`src/rtl/sequence_capture_if.sv`:
```
// Player-side capture bus: start/expected/keys/tick in, status and per-digit echo out.
// The master side drives the player inputs; the slave side is the capture block.
interface sequence_capture_if #(
    parameter int unsigned SEQ_W = 18
);
    logic             start;
    logic [SEQ_W-1:0] expected;
    logic             key_one;
    logic             key_zero;
    logic             tick;
    logic             busy;
    logic             done;
    logic             pass;
    logic [SEQ_W-1:0] entered;
    logic [4:0]       digit_idx;
    logic             echo_draw;
    logic [4:0]       echo_dec;
    logic             echo_bit;

    modport master (
        output start, expected, key_one, key_zero, tick,
        input  busy, done, pass, entered, digit_idx, echo_draw, echo_dec, echo_bit
    );

    modport slave (
        input  start, expected, key_one, key_zero, tick,
        output busy, done, pass, entered, digit_idx, echo_draw, echo_dec, echo_bit
    );
endinterface

```
`src/rtl/sequence_capture.sv`:
```
// Collects one bit per key press LSB-first and compares the word with the expected sequence.
// Define SEQ_CAPTURE_EARLY_FAIL_EN to end the capture on the first mismatching digit.
module sequence_capture #(
    parameter int unsigned SEQ_W         = 18,
    parameter int unsigned SEQ_LEN       = 17,
    parameter int unsigned TIMEOUT_TICKS = 10
) (
    input logic                clock,
    input logic                reset,
    sequence_capture_if.slave  bus
);
    localparam int unsigned IDX_W = 5;
    localparam int unsigned CNT_W = $clog2(TIMEOUT_TICKS + 1);
    localparam logic [SEQ_W:0]   LEN_ONE  = (SEQ_W+1)'(1);
    localparam logic [SEQ_W-1:0] LEN_MASK = SEQ_W'((LEN_ONE << SEQ_LEN) - LEN_ONE);

    typedef enum logic [1:0] {IDLE, ENTER, CHECK, DONE} state_e;

    state_e             state_q, state_d;
    logic [SEQ_W-1:0]   exp_q, exp_d;
    logic [SEQ_W-1:0]   entered_q, entered_d;
    logic [IDX_W-1:0]   idx_q, idx_d;
    logic [CNT_W-1:0]   cnt_q, cnt_d;
    logic               pass_q, pass_d;
    logic               echo_draw_q, echo_draw_d;
    logic [IDX_W-1:0]   echo_dec_q, echo_dec_d;
    logic               echo_bit_q, echo_bit_d;
    logic               busy_q, done_q;
    logic [2:0]         one_sync_q, zero_sync_q;

    logic press_one_c, press_zero_c, press_ok_c;

    // Two synchronizer stages, third stage for rising-edge detect
    assign press_one_c  = one_sync_q[1]  & ~one_sync_q[2];
    assign press_zero_c = zero_sync_q[1] & ~zero_sync_q[2];
    assign press_ok_c   = press_one_c ^ press_zero_c;

    always_ff @(posedge clock or posedge reset) begin
        if (reset) state_q <= IDLE;
        else       state_q <= state_d;
    end

    always_comb begin
        state_d     = state_q;
        exp_d       = exp_q;
        entered_d   = entered_q;
        idx_d       = idx_q;
        cnt_d       = cnt_q;
        pass_d      = pass_q;
        echo_draw_d = 1'b0;
        echo_dec_d  = echo_dec_q;
        echo_bit_d  = echo_bit_q;

        if (bus.start) begin
            state_d   = ENTER;
            exp_d     = bus.expected;
            entered_d = '0;
            idx_d     = '0;
            cnt_d     = '0;
        end else begin
            unique case (state_q)
                ENTER: begin
                    if (press_ok_c) begin
                        entered_d[idx_q] = press_one_c;
                        echo_draw_d      = 1'b1;
                        echo_dec_d       = idx_q;
                        echo_bit_d       = press_one_c;
                        idx_d            = idx_q + IDX_W'(1);
                        cnt_d            = '0;
                        if (idx_q == IDX_W'(SEQ_LEN - 1)) state_d = CHECK;
`ifdef SEQ_CAPTURE_EARLY_FAIL_EN
                        if (press_one_c != exp_q[idx_q]) begin
                            state_d = DONE;
                            pass_d  = 1'b0;
                        end
`endif
                    end else if (bus.tick) begin
                        if (cnt_q != CNT_W'(TIMEOUT_TICKS)) cnt_d = cnt_q + CNT_W'(1);
                        if (cnt_d == CNT_W'(TIMEOUT_TICKS)) begin
                            state_d = DONE;
                            pass_d  = 1'b0;
                        end
                    end
                end
                CHECK: begin
                    pass_d  = (((entered_q ^ exp_q) & LEN_MASK) == '0);
                    state_d = DONE;
                end
                default: ;
            endcase
        end
    end

    // Datapath and status registers; status follows the state register by one cycle
    always_ff @(posedge clock or posedge reset) begin
        if (reset) begin
            exp_q       <= '0;
            entered_q   <= '0;
            idx_q       <= '0;
            cnt_q       <= '0;
            pass_q      <= 1'b0;
            echo_draw_q <= 1'b0;
            echo_dec_q  <= '0;
            echo_bit_q  <= 1'b0;
            busy_q      <= 1'b0;
            done_q      <= 1'b0;
            one_sync_q  <= '0;
            zero_sync_q <= '0;
        end else begin
            exp_q       <= exp_d;
            entered_q   <= entered_d;
            idx_q       <= idx_d;
            cnt_q       <= cnt_d;
            pass_q      <= pass_d;
            echo_draw_q <= echo_draw_d;
            echo_dec_q  <= echo_dec_d;
            echo_bit_q  <= echo_bit_d;
            busy_q      <= (state_q == ENTER) || (state_q == CHECK);
            done_q      <= (state_q == DONE);
            one_sync_q  <= {one_sync_q[1:0], bus.key_one};
            zero_sync_q <= {zero_sync_q[1:0], bus.key_zero};
        end
    end

    assign bus.busy      = busy_q;
    assign bus.done      = done_q;
    assign bus.pass      = pass_q;
    assign bus.entered   = entered_q;
    assign bus.digit_idx = idx_q;
    assign bus.echo_draw = echo_draw_q;
    assign bus.echo_dec  = echo_dec_q;
    assign bus.echo_bit  = echo_bit_q;
endmodule
```
`src/flat_wrapper.sv`:
```
// flat-port wrapper written by rule: the top's interface ports become plain ports
module sequence_capture_flat 
#(
    parameter int unsigned SEQ_W         = 18,
    parameter int unsigned SEQ_LEN       = 17,
    parameter int unsigned TIMEOUT_TICKS = 10
)
  (clock, reset, bus_start, bus_expected, bus_key_one, bus_key_zero, bus_tick, bus_busy, bus_done, bus_pass, bus_entered, bus_digit_idx, bus_echo_draw, bus_echo_dec, bus_echo_bit);
  sequence_capture_if #(.SEQ_W(SEQ_W)) bus_i ();
  input logic clock;
  input logic reset;
  input wire logic [$bits(bus_i.start)-1:0] bus_start;
  input wire logic [$bits(bus_i.expected)-1:0] bus_expected;
  input wire logic [$bits(bus_i.key_one)-1:0] bus_key_one;
  input wire logic [$bits(bus_i.key_zero)-1:0] bus_key_zero;
  input wire logic [$bits(bus_i.tick)-1:0] bus_tick;
  output wire logic [$bits(bus_i.busy)-1:0] bus_busy;
  output wire logic [$bits(bus_i.done)-1:0] bus_done;
  output wire logic [$bits(bus_i.pass)-1:0] bus_pass;
  output wire logic [$bits(bus_i.entered)-1:0] bus_entered;
  output wire logic [$bits(bus_i.digit_idx)-1:0] bus_digit_idx;
  output wire logic [$bits(bus_i.echo_draw)-1:0] bus_echo_draw;
  output wire logic [$bits(bus_i.echo_dec)-1:0] bus_echo_dec;
  output wire logic [$bits(bus_i.echo_bit)-1:0] bus_echo_bit;
  assign bus_i.start = bus_start;
  assign bus_i.expected = bus_expected;
  assign bus_i.key_one = bus_key_one;
  assign bus_i.key_zero = bus_key_zero;
  assign bus_i.tick = bus_tick;
  assign bus_busy = bus_i.busy;
  assign bus_done = bus_i.done;
  assign bus_pass = bus_i.pass;
  assign bus_entered = bus_i.entered;
  assign bus_digit_idx = bus_i.digit_idx;
  assign bus_echo_draw = bus_i.echo_draw;
  assign bus_echo_dec = bus_i.echo_dec;
  assign bus_echo_bit = bus_i.echo_bit;
  sequence_capture #(.SEQ_W(SEQ_W), .SEQ_LEN(SEQ_LEN), .TIMEOUT_TICKS(TIMEOUT_TICKS)) u_core (.clock(clock), .reset(reset), .bus(bus_i));
endmodule
```
`config.mk`:
```
export PLATFORM = asap7
export DESIGN_NAME = sequence_capture_flat
export DESIGN_NICKNAME = d
export VERILOG_FILES = /design/src/rtl/sequence_capture_if.sv /design/src/rtl/sequence_capture.sv /design/src/flat_wrapper.sv
export SDC_FILE = /design/constraint.sdc
export NUM_CORES = 1
export LEC_CHECK = 0
export ABC_AREA = 1
export BUFFER_PORTS_ARGS = -buffer_cell BUFx2_ASAP7_75t_R
export CAP_MARGIN = 10
export CORE_ASPECT_RATIO = 1.5
export CORE_UTILIZATION = 59
export CORNER = BC
export DETAILED_ROUTE_END_ITERATION = 12
export MAX_ROUTING_LAYER = M5
export PLACE_DENSITY = 0.83
export SYNTH_ARGS = -nofsm -noshare
export SYNTH_HDL_FRONTEND = slang
export SYNTH_SLANG_ARGS = --single-unit
```
`constraint.sdc`:
```
# times in ps, capacitances in fF
create_clock -name clock -period 490 [get_ports clock]
set_input_delay 98 -clock clock [delete_from_list [all_inputs] [get_ports clock]]
set_output_delay 98 -clock clock [all_outputs]
set_load 2 [all_outputs]
```
==> key figures, run 1 <==
Run status
  • Outcome: finished clean

Setup path
  • Crit. End Element: register
  • Worst Path Required: 522 ps
  • Critical Path AT: 281 ps
  • Crit path max-delay family: buffers and inverters
  • CP Capture Point: u_core.state_q[0]
  • Crit-path max FO: 20
  • Worst path buffer plus inverter count: 3
  • Crit path cell chain: BUFx2, INVx1, NAND2x1, INVx1, NAND2x1, NAND3x1, NAND2x1
  • CP startpoint kind: primary input
  • Reg2Reg Depth: 8
  • Critical R2R Capture: u_core.bus.digit_idx[3]
  • CP startpoint: bus_start
  • Reg2reg setup slack: 250 ps
  • CP max stage delay: 65 ps
  • Stages on worst setup path: 7
  • Max stage delay cell, worst path: INVx1
  • Most used cell, CP: NAND2x1
  • R2R Path Start: u_core.one_sync_q[1]
  • Critical path class: in -> reg

Route
  • DR vias/cell: 6.01
  • Drt wl/cell: 1.66 µm
  • Initial DRT Pass Iterations: 2
  • Final ANT Viol Nets: 0
  • Initial detailed-routing violation count: 46
  • Post-Route WL: 931 µm
  • DR vias: 3378
  • Residual DRC: 0

STA
  • Endpoints failing hold: 0
  • WHS: 32.1 ps
  • Actual slew at the worst max-slew pin: 254 ps
  • Fmax: 4010 MHz
  • Max-Slew Margin vs Limit: 20.7%
  • Max-slew violations: 0
  • RSZ-0062 raised after global routing: no
  • TNS Setup: 0 ps
  • Part of the cycle the worst path needs: 50.9%
  • Final setup viols: 0
  • Final worst path period need: 249 ps
  • Worst Skew: 2.91 ps

Clock network
  • Total CTS buffers: 9
  • Htree depth: 3
  • Clock slew at reported path FFs: 15 ps
  • Hold_buf cts: 0
  • Worst skew pair latency: 47 ps
  • TritonCTS sink count: 62
  • Post CTS Setup Buffer Count: 0
  • Resized Gates After CTS: 0
  • Root Buffer: BUFx4
  • CTS tree: built
  • Clock Path Buffers: 2

Final layout
  • Fin cells: 562
  • Fillers: 483
  • Area growth syn-to-layout: 20.5%
  • # diodes: 0
  • Layout cell share with drive strength beyond 1: 22.1%
  • Nets: 499
  • Final core occ: 73.1%

Placed design
  • Port Buf Inserts: 55
  • DP HPWL: 700 µm
  • Placed insts: 546
  • Placer congestion estimate: 0.605

Floorplan
  • Initial Util: 60.6%
  • Core Region: 83.1 µm²
  • Die width: 9.55 µm
  • Ports: 57
  • DIE AREA: 127 µm²
  • Row count: 41
  • Chip height: 13.3 µm

Pwr
  • Sequential fraction of design power: 36.2%
  • Sw frac: 35.2%
  • Static leakage: 0.0282 µW
  • Tot Pwr: 487 µW
  • Switching pwr: 171 µW
  • P_int: 316 µW
  • Clock network power share: 35.7%
  • VDD IR max: 2.36 mV
  • PwrDens: 8020 nW/µm²
  • Logic pwr share: 28.1%

Global route
  • GRT overflow: 0
  • Vias in the first global route: 3250
  • Pin count of the biggest net entering global routing: 63
  • First-pass GRT wire length: 1510 µm
  • Total track usage: 12.4%

Synthesis
  • Cell area after synthesis: 50.4 µm²
  • Yosys cell types: 32
  • Seq/Total Area, Yosys: 46.6%
  • Ys async rst share: 100%
  • Number of synthesized register bits: 62
  • Top cells by area, synth: DFFASRHQNx1 47%, NOR2x1 11%, NAND2x1 6.1%, INVx1 4.9%, AO21x1 4.2%
  • Most instantiated library cell after synthesis: NOR2x1
  • Yosys top cell area share: 46.6%
  • Top_reg_cell synth: DFFASRHQNx1
  • Post-Syn Instances: 358
  • Post-synth top area cell: DFFASRHQNx1
  • Avg Cell Area, Syn: 0.141 µm²
  • Synth cell count leaders: 63 x NOR2x1, 62 x DFFASRHQNx1, 56 x INVx1
  • Synth warn: 1

Run
  • Max Cap Viol: 0

Hold path
  • Hold crit path type: reg -> reg
  • Hold Startpoint: u_core.one_sync_q[0]
==> cells in the final DEF, fill, tap and decap left out, types with 9 or more instances in the layout <==
master / instances
AND3x1: 16
AO21x1: 24
AOI21x1: 16
BUFx2: 56
BUFx4: 9
DFFASRHQNx1: 62
INVx1: 55
NAND2x1: 35
NOR2x1: 63
OAI21x1: 18
TIEHIx1: 62
==> cell type report <==
class                   count  area [µm²]  area share, %
inverters                  59        2.67           4.39
well taps                  82        2.39           3.94
clock inverters             1      0.0729          0.120
repair buffers             56        4.10           6.75
clock buffers              15        2.04           3.36
tie cells                  62        2.71           4.47
multi-input cells         225        23.2           38.3
flip-flops and latches     62        23.5           38.7
==> power by group through the flow <==
stage,sequential [µW],clock [µW],combinational [µW]
2_1_floorplan,178,0,111
3_3_place_gp,179,0,134
3_5_place_dp,180,0,136
4_1_cts,177,175,137
5_1_grt,178,180,143
6_report,176,174,137
==> how the worst min path moves through the flow <==
stage,endpoint,cells past startpoint,slack (ps)
finish,u_core.one_sync_q[1],1,32
global route,u_core.one_sync_q[1],1,33
CTS,u_core.one_sync_q[1],1,32
detailed placement,u_core.one_sync_q[1],1,32
global placement,u_core.zero_sync_q[1],1,31
floorplan,u_core.one_sync_q[1],1,31
==> metrics by stage <==
| stage | instance area (µm²) | setup WS (ps) |
|---|---|---|
| 6_report | 60.7 | 241 |
| 5_1_grt | 60.7 | 236 |
| 4_1_cts | 60.7 | 241 |
| 3_5_place_dp | 58.6 | 197 |
| 3_3_place_gp | 58.6 | 199 |
| 2_1_floorplan | 53.1 | 282 |
==> metal layers <==
| layer | track usage, % | vias to the layer above | wire length (µm) |
|---|---|---|---|
| M7 | - | - | 0 |
| M6 | - | 0 | 0 |
| M5 | 3.63 | 0 | 34 |
| M4 | 3.29 | 44 | 74 |
| M3 | 21.2 | 178 | 519 |
| M2 | 18.2 | 1853 | 302 |
| M1 | - | 1303 | - |
==> sequential cells by signal (all words and copies together), names as in the netlist, 2 cells and up <==
register / flops
u_core.state_q: 2
u_core.exp_q: 17
u_core.bus.digit_idx: 5
u_core.bus.echo_dec: 5
u_core.bus.entered: 18
u_core.zero_sync_q: 3
u_core.one_sync_q: 3
u_core.cnt_q: 4
==> cells by family after synthesis <==
group           count (synthesis)  share of synthesized area, %
simple gates                  138                          25.6
buf+inv                        70                          7.18
compound gates                 74                          16.3
xor+xnor                       13                          4.17
other cells                     1                        0.0868
flops                          62                          46.6
Note: power is estimated with default switching activity, not from simulation.
==> run 2: changes to the inputs <==
--- a/config.mk
+++ b/config.mk
@@ -9,11 +9,11 @@
 export BUFFER_PORTS_ARGS = -buffer_cell BUFx2_ASAP7_75t_R
 export CAP_MARGIN = 10
 export CORE_ASPECT_RATIO = 1.5
-export CORE_UTILIZATION = 59
+export CORE_UTILIZATION = 58
 export CORNER = BC
 export DETAILED_ROUTE_END_ITERATION = 12
 export MAX_ROUTING_LAYER = M5
-export PLACE_DENSITY = 0.83
+export PLACE_DENSITY = 0.82
 export SYNTH_ARGS = -nofsm -noshare
 export SYNTH_HDL_FRONTEND = slang
 export SYNTH_SLANG_ARGS = --single-unit
==> constraint.sdc (replaced) <==
# times in ps, capacitances in fF
create_clock -name clock -period 240 [get_ports clock]
set_input_delay 48 -clock clock [delete_from_list [all_inputs] [get_ports clock]]
set_output_delay 48 -clock clock [all_outputs]
set_load 2 [all_outputs]
==> run 2 against run 1 <==
Register-to-register slack worse by 220 ps; sequential share of layout area decreased by 0.40 points; first-iteration DRC count down 22%; die area grew 1.4%.
==> key figures, run 2 (synthesis gave the netlist of run 1 again) <==
Final layout
  • Nets: 509 (was 499)
  • Highest-count cells in the layout ignoring fill and taps: 63 x NOR2x1, 62 x DFFASRHQNx1, 62 x TIEHIx1, 59 x BUFx2, 55 x INVx1 (was 63 x NOR2x1, 62 x DFFASRHQNx1, 62 x TIEHIx1, 56 x BUFx2, 55 x INVx1)
  • # diodes: 0 (unchanged)
  • Layout cell share with drive strength beyond 1: 23.7% (was 22.1%)
  • Commonest non-fill, non-tap cell in the layout: NOR2x1 (unchanged)
  • Area growth syn-to-layout: 21.8% (was 20.5%)
  • Max reg flops: 18 (unchanged)

Clock network
  • Hold_buf cts: 2 (was 0)
  • Htree depth: 3 (unchanged)
  • Worst skew pair latency: 46 ps (was 47 ps)
  • Clock Path Buffers: 2 (unchanged)
  • Total CTS buffers: 9 (unchanged)
  • TritonCTS sink count: 62 (unchanged)
  • Root Buffer: BUFx4 (unchanged)
  • Resized Gates After CTS: 0 (unchanged)
  • Clock slew at reported path FFs: 15 ps (about the same)
  • Post CTS Setup Buffer Count: 0 (unchanged)
  • CTS tree: built (unchanged)

STA
  • Endpoints failing hold: 0 (unchanged)
  • Max-slew violations: 0 (unchanged)
  • Fmax: 4690 MHz
  • Final setup viols: 0 (unchanged)
  • TNS Setup: 0 ps (unchanged)
  • Actual slew at the worst max-slew pin: 95.7 ps (was 254 ps)
  • RSZ-0062 raised after global routing: no (unchanged)
  • Part of the cycle the worst path needs: 88.9%
  • Final worst path period need: 213 ps
  • Worst Skew: 2.71 ps (was 2.91 ps)
  • Max-Slew Margin vs Limit: 70.1% (was 20.7%)

Placed design
  • Placer congestion estimate: 0.620 (was 0.605)
  • DP HPWL: 733 µm (was 700 µm)
  • Port Buf Inserts: 55 (unchanged)

Setup path
  • CP max stage delay: 49 ps (was 65 ps)
  • Critical path class: reg -> reg (was in -> reg)
  • Crit-path max FO: 16 (was 20)
  • Worst path buffer plus inverter count: 2 (was 3)
  • Crit path max-delay family: simple AND/OR/NAND/NOR gates (was buffers and inverters)
  • Most used cell, CP: NAND2x2 (was NAND2x1)
  • Max stage delay cell, worst path: DFFASRHQNx1 (was INVx1)
  • CP startpoint kind: register (was primary input)
  • Critical Path AT: 245 ps (was 281 ps)
  • Crit. End Element: register (unchanged)
  • Worst Path Required: 271 ps (was 522 ps)
  • Crit path cell chain: INVx4, NAND2x2, XOR2x1, NAND2x2, BUFx3, OR4x2, OAI21x1 (was BUFx2, INVx1, NAND2x1, INVx1, NAND2x1, NAND3x1, NAND2x1)

Floorplan
  • DIE AREA: 129 µm² (was 127 µm²)
  • Initial Util: 60.2% (was 60.6%)
  • Core Region: 83.7 µm² (was 83.1 µm²)
  • Die width: 9.61 µm (was 9.55 µm)
  • Chip height: 13.4 µm (was 13.3 µm)
  • Row count: 41 (unchanged)
  • Ports: 57 (unchanged)

Pwr
  • Logic pwr share: 29.7% (was 28.1%)
  • Clock network power share: 32.9% (was 35.7%)
  • VDD IR max: 4.88 mV (was 2.36 mV)
  • Static leakage: 0.0288 µW (was 0.0282 µW)
  • Tot Pwr: 960 µW (was 487 µW)
  • Sw frac: 36.4% (was 35.2%)
  • Sequential fraction of design power: 37.4% (was 36.2%)
  • P_int: 610 µW (was 316 µW)
  • PwrDens: 15600 nW/µm² (was 8020 nW/µm²)
  • Switching pwr: 350 µW (was 171 µW)

Route
  • Residual DRC: 0 (unchanged)
  • DRT M2 WL: 302 µm (unchanged)
  • Initial detailed-routing violation count: 36 (was 46)
  • Post-Route WL: 918 µm (was 931 µm)
  • M3 Wirelength: 513 µm (was 519 µm)
  • DR vias: 3397 (was 3378)
  • DR vias/cell: 5.94 (was 6.01)
  • DR WL M4: 70 µm (was 74 µm)
  • Drt wl/cell: 1.60 µm (was 1.66 µm)
  • Initial DRT Pass Iterations: 3 (was 2)
  • Final ANT Viol Nets: 0 (unchanged)

Hold path
  • Hold crit path type: in -> reg (was reg -> reg)

Run
  • Max Cap Viol: 0 (unchanged)

Global route
  • Total track usage: 12.5% (was 12.4%)
  • Pin count of the biggest net entering global routing: 38 (was 63)
  • GRT overflow: 0 (unchanged)
  • Vias in the first global route: 3327 (was 3250)
  • First-pass GRT wire length: 1530 µm (was 1510 µm)

Run status
  • Outcome: finished clean (unchanged)
## run 2: changes by cell type in the layout (fill, tap and decap cells not counted)
cell,delta
BUFx3,+7
BUFx2,+3
BUFx12,-1
BUFx6f,+1
BUFx8,-1
INVx3,+1
## run 2: layer usage
metal	GRT usage (%)	vias up	part of all wire [%]
M1	-	1323	-
M7	-	-	0
M5	3.28	0	3.4
M4	3.34	43	7.6
M2	19.0	1872	33
M3	20.8	159	56
M6	-	0	0
## run 2: cell type report
type | instances | area [µm²]
inverter | 59 | 2.67
fill | 456 | 22.3
tap | 82 | 2.39
timing repair buffer | 66 | 5.00
tie | 62 | 2.71
multi-input combinational | 225 | 23.2
sequential | 62 | 23.5
clock inverter | 2 | 0.146
clock buffer | 14 | 1.71
## run 2: worst paths after layout
path	start	to	slack, ps	cells after the start
setup / recovery	u_core.one_sync_q[1]	u_core.bus.entered[1]	27	7
hold / removal	bus_key_one	u_core.one_sync_q[0]	12	2
setup reg to reg	u_core.one_sync_q[1]	u_core.bus.entered[1]	27	7
hold reg to reg	u_core.zero_sync_q[0]	u_core.zero_sync_q[1]	31	1
max in group asynchronous	reset	u_core.bus.entered[11]	169	3
min in group asynchronous	reset	u_core.bus.echo_draw	12	2
## run 2: power groups by stage
stage / combinational, µW / sequential, µW / clock, µW
finish: 285 / 359 / 316
global route: 299 / 361 / 333
CTS: 285 / 359 / 319
detailed placement: 284 / 366 / 0
global placement: 281 / 365 / 0
floorplan: 227 / 363 / 0
## run 2: metrics by stage
step / cells / util, % / instance area, µm² / worst slack [ps] / hold WS [ps]
after floorplan: 419 / - / 53.1 / 50.0 / 30.8
after global placement: 554 / 70.9 / 59.4 / 35.6 / 31.5
after detailed placement: 554 / 70.9 / 59.4 / 32.7 / 32.2
after CTS: 572 / 73.3 / 61.4 / 28.9 / 10.5
after global routing: 572 / 73.3 / 61.4 / 22.3 / 8.80
final: 572 / 73.3 / 61.4 / 26.7 / 11.8
==> run 3: changes to the inputs <==
==> constraint.sdc (replaced) <==
# times in ps, capacitances in fF
create_clock -name clock -period 240 [get_ports clock]
set_input_delay 36 -clock clock [delete_from_list [all_inputs] [get_ports clock]]
set_output_delay 36 -clock clock [all_outputs]
set_load 2 [all_outputs]
==> run 3 against run 2 <==
First-iteration DRC count is 36% higher; global-route usage up 0.39 points; wire length rose by 6.9%; worst setup slack better by 8.8 ps; largest cell class unchanged.
==> key figures, run 3 (synthesis gave the netlist of run 1 again) <==
Run status
  • Outcome: finished clean (unchanged)

Placed design
  • Placed insts: 553 (was 554)
  • DP HPWL: 754 µm (was 733 µm)
  • Port Buf Inserts: 55 (unchanged)
  • Placer congestion estimate: 0.586 (was 0.620)
  • Placed cell area: 59.3 µm² (was 59.4 µm²)

Clock network
  • Root Buffer: BUFx4 (unchanged)
  • Htree depth: 3 (unchanged)
  • Clock Path Buffers: 2 (unchanged)
  • Post CTS Setup Buffer Count: 0 (unchanged)
  • Total CTS buffers: 9 (unchanged)
  • CTS tree: built (unchanged)
  • Worst skew pair latency: 47 ps (was 46 ps)
  • Clock slew at reported path FFs: 15 ps (about the same)
  • TritonCTS sink count: 62 (unchanged)
  • Resized Gates After CTS: 0 (unchanged)

Route
  • DRT M2 WL: 315 µm (was 302 µm)
  • DR vias/cell: 6.03 (was 5.94)
  • DR vias: 3557 (was 3397)
  • M3 Wirelength: 552 µm (was 513 µm)
  • Final ANT Viol Nets: 0 (unchanged)
  • Residual DRC: 0 (unchanged)
  • Highest metal used: M5 (unchanged)
  • DR WL M4: 76 µm (was 70 µm)
  • Drt wl/cell: 1.66 µm (was 1.60 µm)
  • Initial detailed-routing violation count: 49 (was 36)
  • Post-Route WL: 981 µm (was 918 µm)
  • Initial DRT Pass Iterations: 4 (was 3)

Floorplan
  • Core Region: 83.7 µm² (unchanged)
  • DIE AREA: 129 µm² (unchanged)
  • Ports: 57 (unchanged)
  • Initial Util: 60.2% (unchanged)
  • Chip height: 13.4 µm (unchanged)
  • Row count: 41 (unchanged)
  • Die width: 9.61 µm (unchanged)

Setup path
  • Max stage delay cell, worst path: DFFASRHQNx1 (unchanged)
  • CP max stage delay: 52 ps (was 49 ps)
  • Crit. End Element: register (unchanged)
  • CP startpoint kind: register (unchanged)
  • R2R Path Start: u_core.state_q[1] (was u_core.one_sync_q[1])
  • Critical R2R Capture: u_core.state_q[0] (was u_core.bus.entered[1])
  • Crit-path max FO: 7 (was 16)
  • Reg2Reg Depth: 7 (unchanged)
  • Critical path class: reg -> reg (unchanged)
  • Worst Path Required: 273 ps (was 271 ps)
  • Crit path cell chain: INVx1, NOR2x1, INVx1, NOR2x1, AOI21x1, NAND3x1, NAND2x1 (was INVx4, NAND2x2, XOR2x1, NAND2x2, BUFx3, OR4x2, OAI21x1)
  • Critical Path AT: 238 ps (was 245 ps)
  • Reg2reg setup slack: 36 ps (was 27 ps)

Final layout
  • Commonest non-fill, non-tap cell in the layout: BUFx2 (was NOR2x1)
  • # diodes: 0 (unchanged)
  • Layout cell share with drive strength beyond 1: 26.4% (was 23.7%)
  • Area growth syn-to-layout: 24.4% (was 21.8%)
  • Highest-count cells in the layout ignoring fill and taps: 77 x BUFx2, 63 x NOR2x1, 62 x DFFASRHQNx1, 62 x TIEHIx1, 55 x INVx1 (was 63 x NOR2x1, 62 x DFFASRHQNx1, 62 x TIEHIx1, 59 x BUFx2, 55 x INVx1)
  • Nets: 527 (was 509)
  • Final instance area: 62.7 µm² (was 61.4 µm²)
  • Max reg flops: 18 (unchanged)
  • Fin cells: 590 (was 572)

STA
  • TNS Setup: 0 ps (unchanged)
  • Final setup viols: 0 (unchanged)
  • Final worst path period need: 204 ps (was 213 ps)
  • Worst Skew: 3.21 ps (was 2.71 ps)
  • Actual slew at the worst max-slew pin: 117 ps (was 95.7 ps)
  • Fmax: 4890 MHz (was 4690 MHz)
  • RSZ-0062 raised after global routing: no (unchanged)
  • Endpoints failing hold: 0 (unchanged)
  • Max-Slew Margin vs Limit: 63.3% (was 70.1%)
  • Max-slew violations: 0 (unchanged)
  • Part of the cycle the worst path needs: 85.2% (was 88.9%)

Pwr
  • Static leakage: 0.0295 µW (was 0.0288 µW)
  • VDD IR max: 5.35 mV (was 4.88 mV)
  • PwrDens: 15600 nW/µm² (about the same)

Global route
  • GRT overflow: 0 (unchanged)
  • Vias in the first global route: 3331 (was 3327)
  • Pin count of the biggest net entering global routing: 35 (was 38)
  • Total track usage: 12.8% (was 12.5%)
  • First-pass GRT wire length: 1580 µm (was 1530 µm)

Run
  • Max Cap Viol: 0 (unchanged)

Hold path
  • Hold crit path type: in -> async (was in -> reg)
[run 3: worst max-delay path by stage]
stage | from | end | cells after the start
2_1_floorplan | u_core.one_sync_q[1] | u_core.bus.entered[4] | 7
3_3_place_gp | u_core.state_q[1] | u_core.state_q[0] | 7
3_5_place_dp | bus_start | u_core.state_q[1] | 7
4_1_cts | u_core.state_q[1] | u_core.state_q[0] | 7
5_1_grt | u_core.state_q[1] | u_core.state_q[0] | 7
6_report | u_core.state_q[1] | u_core.state_q[0] | 7
[run 3: report_power, final]
part,internal (µW),switching [µW]
clock network,182,142
logic,111,181
registers,326,33.9
[run 3: layout make-up]
type	count	area, µm²
well taps	82	2.39
repair buffers	84	6.30
flip-flops and latches	62	23.5
tie cells	62	2.71
fillers	437	21.0
multi-input cells	225	23.2
clock buffers	14	1.75
clock inverters	2	0.146
inverters	59	2.67
[run 3: timing repair]
item	in CTS	in global routing
endpoints found under the hold margin	6	13
hold buffers	8	13
endpoints found under the setup margin	0	0
[run 3: per-layer routing]
layer  vias up  GRT usage (%)
M2        1954           19.9
M5           0           3.38
M7           -              -
M4          42           3.04
M6           0              -
M1        1359              -
M3         202           21.5
[run 3: per-stage QoR]
step	utilization [%]	total power, µW	setup slack, ps	hold slack, ps
6_report	74.9	976	35.6	10.1
2_1_floorplan	-	590	50.0	26.0
4_1_cts	73.8	973	35.6	0.0469
3_5_place_dp	70.8	651	36.3	32.1
3_3_place_gp	70.8	646	39.6	31.3
5_1_grt	74.9	1010	26.8	9.05
[run 3: critical path: cells and delay by family, from the launching register on]
kind / cells / cell delay (ps)
AND/OR/NAND/NOR: 4 / 74
flip-flops: 1 / 52
buffers and inverters: 2 / 41
AO/OA/AOI/OAI: 1 / 23
